### config.mk
export PLATFORM = ihp-sg13g2
export DESIGN_NAME = regbus_xbar
export DESIGN_NICKNAME = d
export VERILOG_FILES = /design/src/rtl/regbus_xbar.sv
export SDC_FILE = /design/constraint.sdc
export NUM_CORES = 1
export LEC_CHECK = 0
export ABC_CLOCK_PERIOD_IN_PS = 2760
export BUFFER_PORTS_ARGS = -buffer_cell sg13g2_buf_2
export CAP_MARGIN = 40
export CORE_UTILIZATION = 55
export CTS_BUF_LIST = sg13g2_buf_4 sg13g2_buf_8 sg13g2_buf_16
export DETAILED_ROUTE_END_ITERATION = 12
export GPL_TIMING_DRIVEN = 0
export HOLD_SLACK_MARGIN = 0.03
export PLACE_DENSITY = 0.88
export SETUP_SLACK_MARGIN = 0.02
export SYNTH_ARGS = -nofsm -noshare
export SYNTH_HDL_FRONTEND = slang
export SYNTH_SLANG_ARGS = --single-unit
export TNS_END_PERCENT = 50
### constraint.sdc
create_clock -name clk -period 2.76 [get_ports clk]
set_input_delay 0.138 -clock clk [delete_from_list [all_inputs] [get_ports clk]]
set_output_delay 0.138 -clock clk [all_outputs]
set_load 0.01 [all_outputs]
### src/rtl/regbus_xbar.sv
// rtl/regbus_xbar.sv - single-outstanding register-bus fabric with window decode, timeout and error stats
module regbus_xbar #(
  parameter int          NSLAVE  = 4,
  parameter int          WINBITS = 12,
  parameter logic [31:0] BASE    = 32'h4000_0000,
  parameter int          TIMEOUT = 1023
) (
  input  logic                   clk,
  input  logic                   rst,
  input  logic [31:0]            m_addr,
  input  logic [31:0]            m_wdata,
  input  logic [3:0]             m_wstrb,
  input  logic                   m_wr,
  input  logic                   m_req,
  output logic                   m_ack,
  output logic                   m_err,
  output logic [31:0]            m_rdata,
  output logic [WINBITS-1:0]     s_addr,
  output logic [31:0]            s_wdata,
  output logic [3:0]             s_wstrb,
  output logic                   s_wr,
  output logic [NSLAVE-1:0]      s_req,
  input  logic [NSLAVE-1:0]      s_ack,
  input  logic [NSLAVE-1:0]      s_err,
  input  logic [32*NSLAVE-1:0]   s_rdata,
  input  logic                   err_clr,
  output logic [15:0]            err_count,
  output logic [31:0]            err_addr,
  output logic                   ovr
);

  localparam int              IDXW = (NSLAVE > 1) ? $clog2(NSLAVE) : 1;
  localparam int              UPW  = 32 - WINBITS - IDXW;
  localparam int              TW   = (TIMEOUT > 1) ? $clog2(TIMEOUT + 1) : 1;
  localparam logic [TW-1:0]   TMAX = TW'(TIMEOUT);
  localparam logic [IDXW:0]   NS_W = (IDXW + 1)'(NSLAVE);

  typedef enum logic [1:0] {ST_IDLE, ST_DECODE, ST_WAIT, ST_RESP} state_t;

  state_t              state_q, state_d;
  logic [31:0]         addr_q, addr_d;
  logic [31:0]         wdata_q, wdata_d;
  logic [3:0]          wstrb_q, wstrb_d;
  logic                wr_q, wr_d;
  logic [IDXW-1:0]     idx_q, idx_d;
  logic                hit_q, hit_d;
  logic [NSLAVE-1:0]   sreq_q, sreq_d;
  logic [TW-1:0]       timer_q, timer_d;
  logic                pend_q, pend_d;
  logic                err_q, err_d;
  logic [31:0]         rdata_q, rdata_d;
  logic [15:0]         cnt_q, cnt_d;
  logic [31:0]         eaddr_q, eaddr_d;
  logic                ovr_q, ovr_d;

  logic [IDXW-1:0]     idx_in;
  logic                hit_in;
  logic                ack_sel, err_sel;
  logic [31:0]         rdata_sel;

  assign idx_in    = m_addr[WINBITS +: IDXW];
  assign hit_in    = (m_addr[31 -: UPW] == BASE[31 -: UPW]) && ({1'b0, idx_in} < NS_W);
  assign ack_sel   = s_ack[idx_q];
  assign err_sel   = s_err[idx_q];
  assign rdata_sel = s_rdata[{idx_q, 5'b0} +: 32];

  always_comb begin
    state_d = state_q;
    addr_d  = addr_q;
    wdata_d = wdata_q;
    wstrb_d = wstrb_q;
    wr_d    = wr_q;
    idx_d   = idx_q;
    hit_d   = hit_q;
    sreq_d  = '0;
    timer_d = timer_q;
    pend_d  = pend_q;
    err_d   = err_q;
    rdata_d = rdata_q;
    cnt_d   = cnt_q;
    eaddr_d = eaddr_q;
    ovr_d   = ovr_q | (m_req && (state_q != ST_IDLE));

    case (state_q)
      ST_IDLE: begin
        if (m_req) begin
          addr_d  = m_addr;
          wdata_d = m_wdata;
          wstrb_d = m_wstrb;
          wr_d    = m_wr;
          idx_d   = idx_in;
          hit_d   = hit_in;
          sreq_d  = hit_in ? (NSLAVE'(1) << idx_in) : '0;
          pend_d  = 1'b0;
          err_d   = 1'b0;
          rdata_d = '0;
          state_d = ST_DECODE;
        end
      end
      ST_DECODE: begin
        if (hit_q) begin
          timer_d = '0;
          // A combinational slave may ack alongside s_req; hold it so WAIT completes next cycle.
          if (ack_sel) begin
            rdata_d = rdata_sel;
            err_d   = err_sel;
            pend_d  = 1'b1;
          end
          state_d = ST_WAIT;
        end else begin
          err_d   = 1'b1;
          rdata_d = '0;
          state_d = ST_RESP;
        end
      end
      ST_WAIT: begin
        if (pend_q) begin
          state_d = ST_RESP;
        end else if (ack_sel) begin
          rdata_d = rdata_sel;
          err_d   = err_sel;
          state_d = ST_RESP;
        end else if (timer_q == TMAX) begin
          err_d   = 1'b1;
          rdata_d = '0;
          state_d = ST_RESP;
        end else begin
          timer_d = timer_q + 1'b1;
        end
      end
      ST_RESP: begin
        state_d = ST_IDLE;
      end
      default: state_d = ST_IDLE;
    endcase

    if ((state_q == ST_RESP) && err_q) begin
      if (cnt_q != 16'hFFFF) cnt_d = cnt_q + 16'd1;
      eaddr_d = addr_q;
    end
    if (err_clr) begin
      cnt_d   = '0;
      eaddr_d = '0;
      ovr_d   = 1'b0;
    end
  end

  always_ff @(posedge clk) begin
    if (rst) begin
      state_q <= ST_IDLE;
      addr_q  <= '0;
      wdata_q <= '0;
      wstrb_q <= '0;
      wr_q    <= 1'b0;
      idx_q   <= '0;
      hit_q   <= 1'b0;
      sreq_q  <= '0;
      timer_q <= '0;
      pend_q  <= 1'b0;
      err_q   <= 1'b0;
      rdata_q <= '0;
      cnt_q   <= '0;
      eaddr_q <= '0;
      ovr_q   <= 1'b0;
    end else begin
      state_q <= state_d;
      addr_q  <= addr_d;
      wdata_q <= wdata_d;
      wstrb_q <= wstrb_d;
      wr_q    <= wr_d;
      idx_q   <= idx_d;
      hit_q   <= hit_d;
      sreq_q  <= sreq_d;
      timer_q <= timer_d;
      pend_q  <= pend_d;
      err_q   <= err_d;
      rdata_q <= rdata_d;
      cnt_q   <= cnt_d;
      eaddr_q <= eaddr_d;
      ovr_q   <= ovr_d;
    end
  end

  assign m_ack     = (state_q == ST_RESP);
  assign m_err     = m_ack & err_q;
  assign m_rdata   = rdata_q;
  assign s_addr    = addr_q[WINBITS-1:0];
  assign s_wdata   = wdata_q;
  assign s_wstrb   = wstrb_q;
  assign s_wr      = wr_q;
  assign s_req     = sreq_q;
  assign err_count = cnt_q;
  assign err_addr  = eaddr_q;
  assign ovr       = ovr_q;

endmodule

Word-level counts from Yosys, hierarchy flattened
Index checks and enable logic that the tools add are counted.

Input bits: 209. Output and inout bits: 136. Register bits: 171.

Bitwise logic cells: 5. Order comparisons: 1. Reductions and logical operators: 15. $add $sub $neg: 2. Shift-type cells: 2. Mux-type cells: 32. Equal/unequal tests: 15.

Operator list (number): $mux 32 (6); $shiftx 128x8->32 (1); $pmux 32 s3 (1); $mux 10 (4); $pmux 10 s2 (1); $eq 18x17->1 const B (1); $add 16x1->16 const B (1); $ne 16x16->1 const B (1); $ne 2x2->1 const B (6); $mux 1 (11); $add 10x1->10 const B (1); $eq 10x10->1 const B (1); $reduce_and 5->1 (2); $mux 2 (4); $pmux 2 s4 (1); $ne 3x3->1 const B (2); $reduce_and 2->1 (3); $reduce_bool 2->1 (3); $bmux 1 s2 (2); $eq 2x2->1 const B (2); $ne 4x4->1 const B (1); $reduce_and 4->1 (1); $reduce_or 4->1 (1); $shl 1x2->4 const A (1); other kinds (11) (14).

Logic depth before layout (Yosys ltp)
Gate-level depths: netlist of the first run.

Depth in word-level cells: 5. Depth in mapped cells: 9.

Worst setup path before layout of the first run
Ideal clock, no wire load.

Path kind: reg2reg. Start: register timer_q[0]. End: register rdata_q[10], in the netlist m_rdata[10]. Period minus slack after synthesis: 1.318 ns. Buffers on the path: 3. Cell stages (with the launch flop): 9. Data arrival time: 1.200 ns. Setup time: 0.118 ns. Setup slack: 1.442 ns. Cells stage by stage: dfrbpq_1 and4_1 buf_8 nand4_1 a21oi_2 o21ai_1 buf_4 buf_16 mux2_1.

Word-level cells in the longest chain between the ends: 3.

Ends and longest elaborated chain: from (decl) (line 48) `logic [TW-1:0] timer_q, timer_d;`; from (signal assigned) (line 174) `timer_q <= timer_d;`; $eq 10x10->1 (line 123) `end else if (timer_q == TMAX) begin`; $ne 3x3->1 (no source line); $reduce_and 5->1 (no source line); to (signal assigned) (line 177) `rdata_q <= rdata_d;`; to (decl) (line 51) `logic [31:0] rdata_q, rdata_d;`.

No other way between the ends. A chain may end at the register's enable or synchronous reset.

Worst setup path after layout of the first run
Start: register state_q[0]. End: output m_err.

Word-level cells in the longest chain between the ends: 2.

Ends and longest elaborated chain: from (decl) (line 40) `state_t state_q, state_d;`; from (signal assigned) (line 166) `state_q <= state_d;`; $eq 2x2->1 (line 184) `assign m_ack = (state_q == ST_RESP);`; $and 1x1->1 (line 185) `assign m_err = m_ack & err_q;`; to (decl) (line 16) `output logic m_err,`.

No other way between the ends.

==> results of run 1 <==
[sequential cells by signal, indices dropped and copies added, names as in the netlist, 2 cells and up]
register and count:
m_rdata 32, state_q 2, s_wdata 32, s_wstrb 4, err_addr 32, addr_q 32, err_count 16, s_req 4
timer_q 10
[power by group through the flow]
stage | Clock, mW | Combinational (mW) | Sequential [mW]
finish | 2.58 | 0.856 | 3.49
global route | 2.69 | 0.909 | 3.50
CTS | 2.56 | 0.820 | 3.49
detailed placement | 0 | 0.753 | 3.52
global placement | 0 | 0.699 | 3.51
floorplan | 0 | 0.453 | 3.52
[metal layers]
| metal | GRT usage | vias up |
|---|---|---|
| Metal1 | - | 4300 |
| Metal5 | 0 | - |
| Metal3 | 0.191 | 545 |
| Metal2 | 0.403 | 4180 |
| Metal4 | 0.0212 | 4 |
[cell usage in the layout (no fill, tap or decap), drive strengths merged, types with 3 or more instances in the layout]
cell | netlist | layout
a21o | 4 | 4
a21oi | 125 | 125
a221oi | 3 | 3
and2 | 44 | 44
and3 | 5 | 5
and4 | 7 | 7
buf | 84 | 535
dfrbpq | 169 | 169
dlygate4sd3 | 0 | 70
inv | 11 | 20
mux2 | 32 | 32
mux4 | 34 | 34
nand2 | 207 | 207
nand2b | 4 | 4
nand3 | 9 | 9
nand3b | 4 | 4
nand4 | 7 | 7
nor2 | 26 | 26
nor2b | 38 | 38
nor3 | 8 | 8
nor4 | 7 | 7
o21ai | 15 | 15
tiehi | 1 | 169
xnor2 | 8 | 8
xor2 | 5 | 5
[worst min-delay path: cells and delay by family]
family / cells / cell delay [ns]
AOI/OAI and AO/OA: 2 / 0.14
buffers and inverters: 1 / 0.11
[cell families after synthesis]
kind of cell              count (synthesis)  synth area share
and+or+nand+nor                         370             0.196
DFF                                     169             0.530
AOI/OAI and AO/OA                       148            0.0884
buffers and inverters                    95            0.0532
muxes                                    66             0.120
xor gates and xnor gates                 13            0.0121
other                                     1          0.000465
[area by class of cell]
cell class | count | area [um2]
Fill cell | 957 | 4870
Inverter | 11 | 59.9
Buffer | 84 | 771
Tie cell | 169 | 1230
Timing Repair Buffer | 472 | 4680
Clock buffer | 49 | 1500
Multi-Input combinational cell | 597 | 6500
Clock inverter | 9 | 49.0
Sequential cell | 169 | 8280
[per-stage QoR]
step                power (mW)  setup slack (ns)
global route              7.10             0.505
global placement          4.21              1.26
detailed placement        4.27             0.815
CTS                       6.87             0.654
finish                    6.93             0.656
floorplan                 3.97              1.44
[path summary, 6_finish.rpt]
check,cells past startpoint,from,slack (ns),endpoint
min,3,m_req,0.06,ovr
min reg2reg,2,addr_q[17],0.29,err_addr[17]
max reg2reg,12,state_q[0],0.75,m_rdata[27]
max,10,state_q[0],0.66,m_err
==> impl_metrics.json, run 1 <==
{
  "yosysTopAreaCellShare": 0.530,
  "crit_family": "buffers and inverters",
  "clk_latency_ns": 0.38,
  "skew_ns": 0.0109,
  "totalWireLength_mm": 46.6,
  "tapCellCount": 0,
  "pwr-share-seq": 0.504,
  "finalNonFillerCells": 1560,
  "cpPeakStageDelay_ns": 0.19,
  "ys_types": 36,
  "cts_max_level": 5,
  "grt_pass1_wl_mm": 68.2,
  "clk_pin_slew_worst_paths_ns": 0.03,
  "relSlewSlack": 0.843,
  "synth_most_common_cell": "nand2_1",
  "globalRouteTotalUtil": 0.147,
  "pwr-share-comb": 0.124,
  "hold_violations": 0,
  "hold_path.class": "primary input to flop",
  "cts_sinks": 169,
  "wl_metal2_mm": 24.4,
  "ios": 345,
  "floorplan.initialDensity": 0.559,
  "syn2layout_area_growth_pct": 47.7,
  "fin_crit_ns": 2.10,
  "hpwl_mm": 33.1,
  "die_w_um": 204,
  "postCtsResizedCells": 0,
  "violations": "fanout limit",
  "drv_cap": 0,
  "cts_made_buffers": 49,
  "cp_slowest_cell": "buf_1",
  "first_global_vias": 8963,
  "die_y_um": 204,
  "dr_wl_metal3_mm": 17.7,
  "rsz0062_at_grt": "false",
  "final.setup.tns_ns": 0,
  "grt_antenna_before_repair": 0,
  "cp.required_ns": 2.62,
  "setup-violations-final": 0,
  "peakVddDrop_mv": 4.19,
  "path_cells": "buf_4 > buf_1 > and2_1 > nand2_1 > inv_1 > buf_2 > buf_1 > buf_1 > buf_1 > buf_2",
  "num_antenna_cells": 0,
  "syn_avg_cell_area_um2": 18.1,
  "drv_fanout": 1,
  "ant_nets": 0,
  "rows": 44,
  "cellLeakagePower_nw": 511,
  "start_kind": "flop",
  "cts_setup_buffers": 0,
  "top_layer": "Metal5",
  "final_util": 0.826,
  "power.density_mw_per_mm2": 300,
  "place_congestion": 0.616,
  "clock_path_buffers": 3,
  "drive_gt1_frac": 0.263,
  "yosysSeqAreaShare": 0.530,
  "intPower_mw": 5.63,
  "wl_per_cell_um": 29.9,
  "status": "complete, but fails checks",
  "synthesis.area_mm2": 0.0156,
  "io_buffers": 343,
  "dp_cells": 1432,
  "core_area_mm2": 0.0279,
  "path_buf_inv": 8,
  "critical_path.max_fanout": 8,
  "vias_per_cell": 5.79,
  "clock.fmax_mhz": 475,
  "drt_iter0_drc": 765,
  "syn_inst": 862,
  "max_slew.worst_pin.slew_ns": 0.394,
  "arrival_ns": 1.97,
  "routed-via-count": 9029,
  "dpl_cell_area_mm2": 0.0204,
  "yosysWarnings": 1,
  "worstSetupPathType": "flop to primary output",
  "drc": 0,
  "worst_hold_slack_ns": 0.0636,
  "fin_area_mm2": 0.0231,
  "swShare": 0.187,
  "synth_top_area_cell": "dfrbpq_1",
  "nNetsFinal": 1762,
  "cts-root-buf": "buf_8",
  "p_sw_mw": 1.30,
  "crit_top_cell": "buf_1",
  "maxSlewViolCount": 0,
  "end_kind": "primary output",
  "cts_tree": "built",
  "ys_ff_latch": 169,
  "dr_wl_metal4_mm": 4.56,
  "grt_remaining_overflow": 0,
  "cts_hold_buf": 70,
  "first_pass_iters": 5,
  "synthTopCellsByArea": "dfrbpq_1, nand2_1, mux4_1",
  "grt_max_degree": 17,
  "ys.flop_type": "dfrbpq_1",
  "synthTopCellsByCount": "nand2_1, dfrbpq_1, a21oi_1, buf_1, and2_1",
  "die-area_mm2": 0.0414,
  "power.share.clock": 0.372,
  "period_share": 0.762
}
Power figures use the tool's default switching activity.
==> inputs of run 2 (changes only) <==
- ABC_CLOCK_PERIOD_IN_PS: 2760 -> 1800
- CORE_UTILIZATION: 55 -> 46
- PLACE_DENSITY: 0.88 -> 0.78
- clock period: 2.76 -> 1.8 ns (I/O delays scaled with it)
==> run 2 against run 1 <==
Largest power group unchanged; via count shrank 5.2%; the run still ends with fanout limit unresolved; count of clock-buffer cells in the layout is the same; worst setup slack lost 0.54 ns; combinational power grew 53%; highest routed layer unchanged; power grew 52%; critical path type is now flop to flop; final cell count grew 0.19%; clock power grew 50%; sequential share of layout area shrank 0.14 points; first-iteration DRC count shrank 26%; die area grew 16%; hold slack gained 0.039 ns; flip-flop and latch count is the same.
==> impl_metrics.json, run 2 (same netlist as run 1, synthesis figures left out) <==
{
  "status": "complete, but fails checks",
  "violations": "fanout limit",
  "place_congestion": 0.626,
  "ios": 345,
  "wl_metal2_mm": 23.9,
  "post-place-ws_ns": -0.198,
  "final.setup.tns_ns": 0,
  "fin_crit_ns": 1.68,
  "core_area_mm2": 0.0334,
  "rows": 48,
  "totalWireLength_mm": 43.0,
  "nNetsFinal": 1765,
  "max_slew.worst_pin.slew_ns": 0.501,
  "die_w_um": 219,
  "worst_hold_slack_ns": 0.103,
  "crit_top_cell": "buf_2",
  "drv_cap": 0,
  "arrival_ns": 1.92,
  "cts_made_buffers": 49,
  "grt_remaining_overflow": 0,
  "final_cell_mix": "buf_2, nand2_1, dfrbpq_1, tiehi, a21oi_1",
  "syn2layout_area_growth_pct": 48.3,
  "critical_path.max_fanout": 8,
  "floorplan.initialDensity": 0.468,
  "cp.required_ns": 2.04,
  "peakVddDrop_mv": 10.3,
  "die-area_mm2": 0.0481,
  "clk_latency_ns": 0.37,
  "clk_pin_slew_worst_paths_ns": 0.03,
  "clock_path_buffers": 3,
  "tapCellCount": 0,
  "skew_ns": 0.00664,
  "rrSetupSlack_ns": 0.12,
  "num_antenna_cells": 0,
  "reg2reg_from": "addr_q[12]",
  "vias_per_cell": 5.48,
  "worstSetupPathType": "flop to flop",
  "grt_antenna_before_repair": 0,
  "setup_ws_ns": 0.120,
  "cts_max_level": 5,
  "drive_gt1_frac": 0.274,
  "start_kind": "flop",
  "dr_wl_metal4_mm": 2.32,
  "drc": 0,
  "cts-root-buf": "buf_8",
  "power.density_mw_per_mm2": 455,
  "hold_start": "rst",
  "io_buffers": 343,
  "first_global_vias": 8765,
  "cpPeakStageDelay_ns": 0.28,
  "end_kind": "flop",
  "die_y_um": 219,
  "power_mw": 10.5,
  "cellLeakagePower_nw": 822,
  "ant_nets": 0,
  "setup-violations-final": 0,
  "grt_pass1_wl_mm": 63.7,
  "drv_fanout": 1,
  "relSlewSlack": 0.800,
  "rsz0062_at_grt": "false",
  "period_share": 0.933,
  "cts_sinks": 169,
  "wl_per_cell_um": 27.5,
  "path_cells": "buf_4 > buf_2 > mux4_1 > buf_2 > o21ai_1 > buf_8 > buf_16 > buf_2 > mux2_1",
  "path_buf_inv": 6,
  "grt_max_degree": 17,
  "hold_path.class": "primary input to flop",
  "cp_slowest_cell": "mux4_1",
  "hold_violations": 0,
  "final_common_cell": "buf_2",
  "globalRouteTotalUtil": 0.116,
  "first_pass_iters": 7,
  "drt_iter0_drc": 567,
  "hpwl_mm": 34.0,
  "maxSlewViolCount": 0,
  "cts_tree": "built",
  "dr_wl_metal3_mm": 16.8,
  "clock.fmax_mhz": 595,
  "crit_family": "buffers and inverters",
  "timing.critical_path.from": "addr_q[12]",
  "routed-via-count": 8563
}
## run 2: worst register-to-register path, delay by kind of cell, from the launching register on
family / cells / stage delay, ns
AOI/OAI and AO/OA: 1 / 0.17
buffers and inverters: 6 / 0.73
DFF: 1 / 0.18
muxes: 2 / 0.47
## run 2: what timing repair did
item,4_1_cts,5_1_grt
setup buffers,3,0
endpoints found under the hold margin,74,0
hold buffers,71,0
setup endpoints to repair,39,58
resized for setup,10,11
pin swaps,1,1
## run 2: routing by layer
layer / part of all wire / vias up / global-route usage
Metal4: 0.054 / 9 / 0.00869
Metal5: 0.00084 / - / 0
Metal2: 0.56 / 3917 / 0.311
Metal1: - / 4325 / -
Metal3: 0.39 / 312 / 0.162
## run 2: path summary, 6_finish.rpt
kind                  endpoint  cells after the start
setup / recovery   m_rdata[25]                      9
hold / removal       addr_q[0]                      4
setup reg to reg   m_rdata[25]                      9
hold reg to reg   err_addr[19]                      2
## run 2: layout make-up
type | count | area (um2)
inverters | 11 | 61.7
clock buffers | 49 | 1500
flip-flops and latches | 169 | 8280
tie cells | 169 | 1230
multi-input cells | 597 | 6510
repair buffers | 476 | 4760
clock inverters | 9 | 49.0
fillers | 1500 | 10200
plain buffers | 83 | 773
## run 2: per-stage QoR
step           instance area, um2  utilization  cells
6_report                    23200        0.694   1563
3_5_place_dp                20400        0.611   1432
2_1_floorplan               16800            -   1030
4_1_cts                     23100        0.694   1564
5_1_grt                     23200        0.694   1563
3_3_place_gp                19900        0.598   1373
## run 2: where the power goes
part / internal, mW / total, mW / switching (mW)
combinational: 0.709 / 1.31 / 0.600
clock: 2.65 / 3.88 / 1.23
sequential: 5.30 / 5.35 / 0.0554
==> inputs of run 3 (changes only) <==
- CORE_MARGIN: default -> 17
==> run 3 against run 2 <==
The run still ends with fanout limit unresolved; final cell count fell by 0.19%; cell area fell by 0.14%; core utilization fell by 0.098 points; first-iteration DRC count fell by 7.9%; combinational power barely moved; worst setup slack improved by 0.0017 ns; count of clock-buffer cells in the layout did not move; maximum frequency rose by 0.10%; sequential share of layout area rose by 0.050 points; critical path type unchanged; critical endpoint is now m_rdata[27]; largest power group unchanged.
==> impl_metrics.json, run 3 (same netlist as run 1, synthesis figures left out) <==
{
  "power.density_mw_per_mm2": 456,
  "final_util": 0.693,
  "setup-violations-final": 0,
  "grt_remaining_overflow": 0,
  "place_congestion": 0.622,
  "routed-via-count": 8607,
  "nNetsFinal": 1762,
  "start_kind": "flop",
  "clock.fmax_mhz": 596,
  "ios": 345,
  "worstSetupPathType": "flop to flop",
  "drc": 0,
  "violations": "fanout limit",
  "clk_pin_slew_worst_paths_ns": 0.03,
  "hpwl_mm": 33.1,
  "cts_sinks": 169,
  "clock_path_buffers": 3,
  "core_area_mm2": 0.0334,
  "dr_wl_metal4_mm": 2.59,
  "first_pass_iters": 5,
  "cts_tree": "built",
  "period_share": 0.932,
  "arrival_ns": 1.93,
  "reg2reg_from": "addr_q[12]",
  "grt_pass1_wl_mm": 64.3,
  "final_common_cell": "buf_2",
  "skew_ns": 0.00754,
  "num_antenna_cells": 0,
  "wl_metal2_mm": 24.0,
  "wl_per_cell_um": 27.8,
  "cp.required_ns": 2.05,
  "critical_path.max_fanout": 8,
  "rows": 48,
  "cts_max_level": 5,
  "final_cell_mix": "buf_2, nand2_1, dfrbpq_1, tiehi, a21oi_1",
  "rr_endpoint": "m_rdata[27]",
  "cts-root-buf": "buf_8",
  "cts_made_buffers": 49,
  "clk_latency_ns": 0.37,
  "hold_start": "rst",
  "drv_fanout": 1,
  "dr_wl_metal3_mm": 16.8,
  "vias_per_cell": 5.52,
  "ant_nets": 0,
  "totalWireLength_mm": 43.4,
  "fin_crit_ns": 1.68,
  "grt_antenna_before_repair": 0,
  "drv_cap": 0,
  "worst_hold_slack_ns": 0.131,
  "end_kind": "flop",
  "drt_iter0_drc": 522,
  "relSlewSlack": 0.841,
  "die_w_um": 218,
  "hold_path.class": "primary input to flop",
  "hold-path-cell-count": 5,
  "floorplan.initialDensity": 0.468,
  "first_global_vias": 8732,
  "status": "complete, but fails checks",
  "cellLeakagePower_nw": 813,
  "timing.critical_path.from": "addr_q[12]",
  "reg2reg_depth": 9,
  "syn2layout_area_growth_pct": 48.1,
  "die_y_um": 218,
  "cts_setup_buffers": 0,
  "hold_path_end": "s_req[3]",
  "drive_gt1_frac": 0.274,
  "peakVddDrop_mv": 23.5,
  "rrSetupSlack_ns": 0.12,
  "die-area_mm2": 0.0476,
  "max_slew.worst_pin.slew_ns": 0.398,
  "tapCellCount": 0,
  "hold_violations": 0,
  "rsz0062_at_grt": "true",
  "grt_max_degree": 17,
  "globalRouteTotalUtil": 0.119,
  "io_buffers": 343,
  "maxSlewViolCount": 0,
  "top_layer": "Metal4"
}
## run 3: worst max-delay path by stage
| stage | end | slack (ns) | cells past startpoint |
|---|---|---|---|
| finish | m_rdata[27] | 0.12 | 9 |
| global route | s_wdata[25] | -0.0006 | 11 |
| CTS | m_rdata[12] | 0.02 | 9 |
| detailed placement | m_rdata[27] | -0.11 | 9 |
| global placement | m_rdata[19] | 0.30 | 8 |
| floorplan | m_rdata[10] | 0.48 | 8 |
## run 3: layout make-up
| cell class | count | area (um2) |
|---|---|---|
| plain buffers | 83 | 766 |
| clock buffers | 49 | 1500 |
| clock inverters | 9 | 49.0 |
| fillers | 1538 | 10200 |
| inverters | 11 | 61.7 |
| multi-input cells | 597 | 6510 |
| flip-flops and latches | 169 | 8280 |
| tie cells | 169 | 1230 |
| repair buffers | 473 | 4730 |
## run 3: worst max-delay path, cell delays in order (launching register included)
cell and delay [ns]:
dfrbpq_1 0.17, buf_4 0.09, buf_2 0.17, mux4_1 0.27, buf_2 0.13, o21ai_1 0.12, buf_4 0.17, buf_16 0.10
buf_2 0.14, mux2_1 0.19
## run 3: per-stage QoR
step / instance area (um2) / cells / TNS [ns] / total power, mW / worst slack (ns)
2_1_floorplan: 16800 / 1030 / 0 / 6.09 / 0.482
3_3_place_gp: 19900 / 1373 / 0 / 6.47 / 0.300
3_5_place_dp: 20400 / 1432 / -3.01 / 6.55 / -0.111
4_1_cts: 23100 / 1560 / 0 / 10.5 / 0.0232
5_1_grt: 23100 / 1560 / -0.000649 / 10.9 / -0.000649
6_report: 23100 / 1560 / 0 / 10.6 / 0.122
## run 3: report_power, final
group | internal [mW] | switching, mW
sequential | 5.29 | 0.0576
clock | 2.65 | 1.26
combinational | 0.691 | 0.600
total | 8.64 | 1.92
## run 3: per-layer routing
| metal | vias to the layer above | track usage |
|---|---|---|
| Metal2 | 3971 | 0.322 |
| Metal5 | - | 0 |
| Metal4 | 0 | 0.00535 |
| Metal3 | 340 | 0.165 |
| Metal1 | 4296 | - |
## run 3: what timing repair did
action                                  CTS  global route
resized for setup                        10             8
hold buffers                             71             0
endpoints found under the setup margin   35            27
cloned                                    0             0
hold endpoints to repair                 74             0
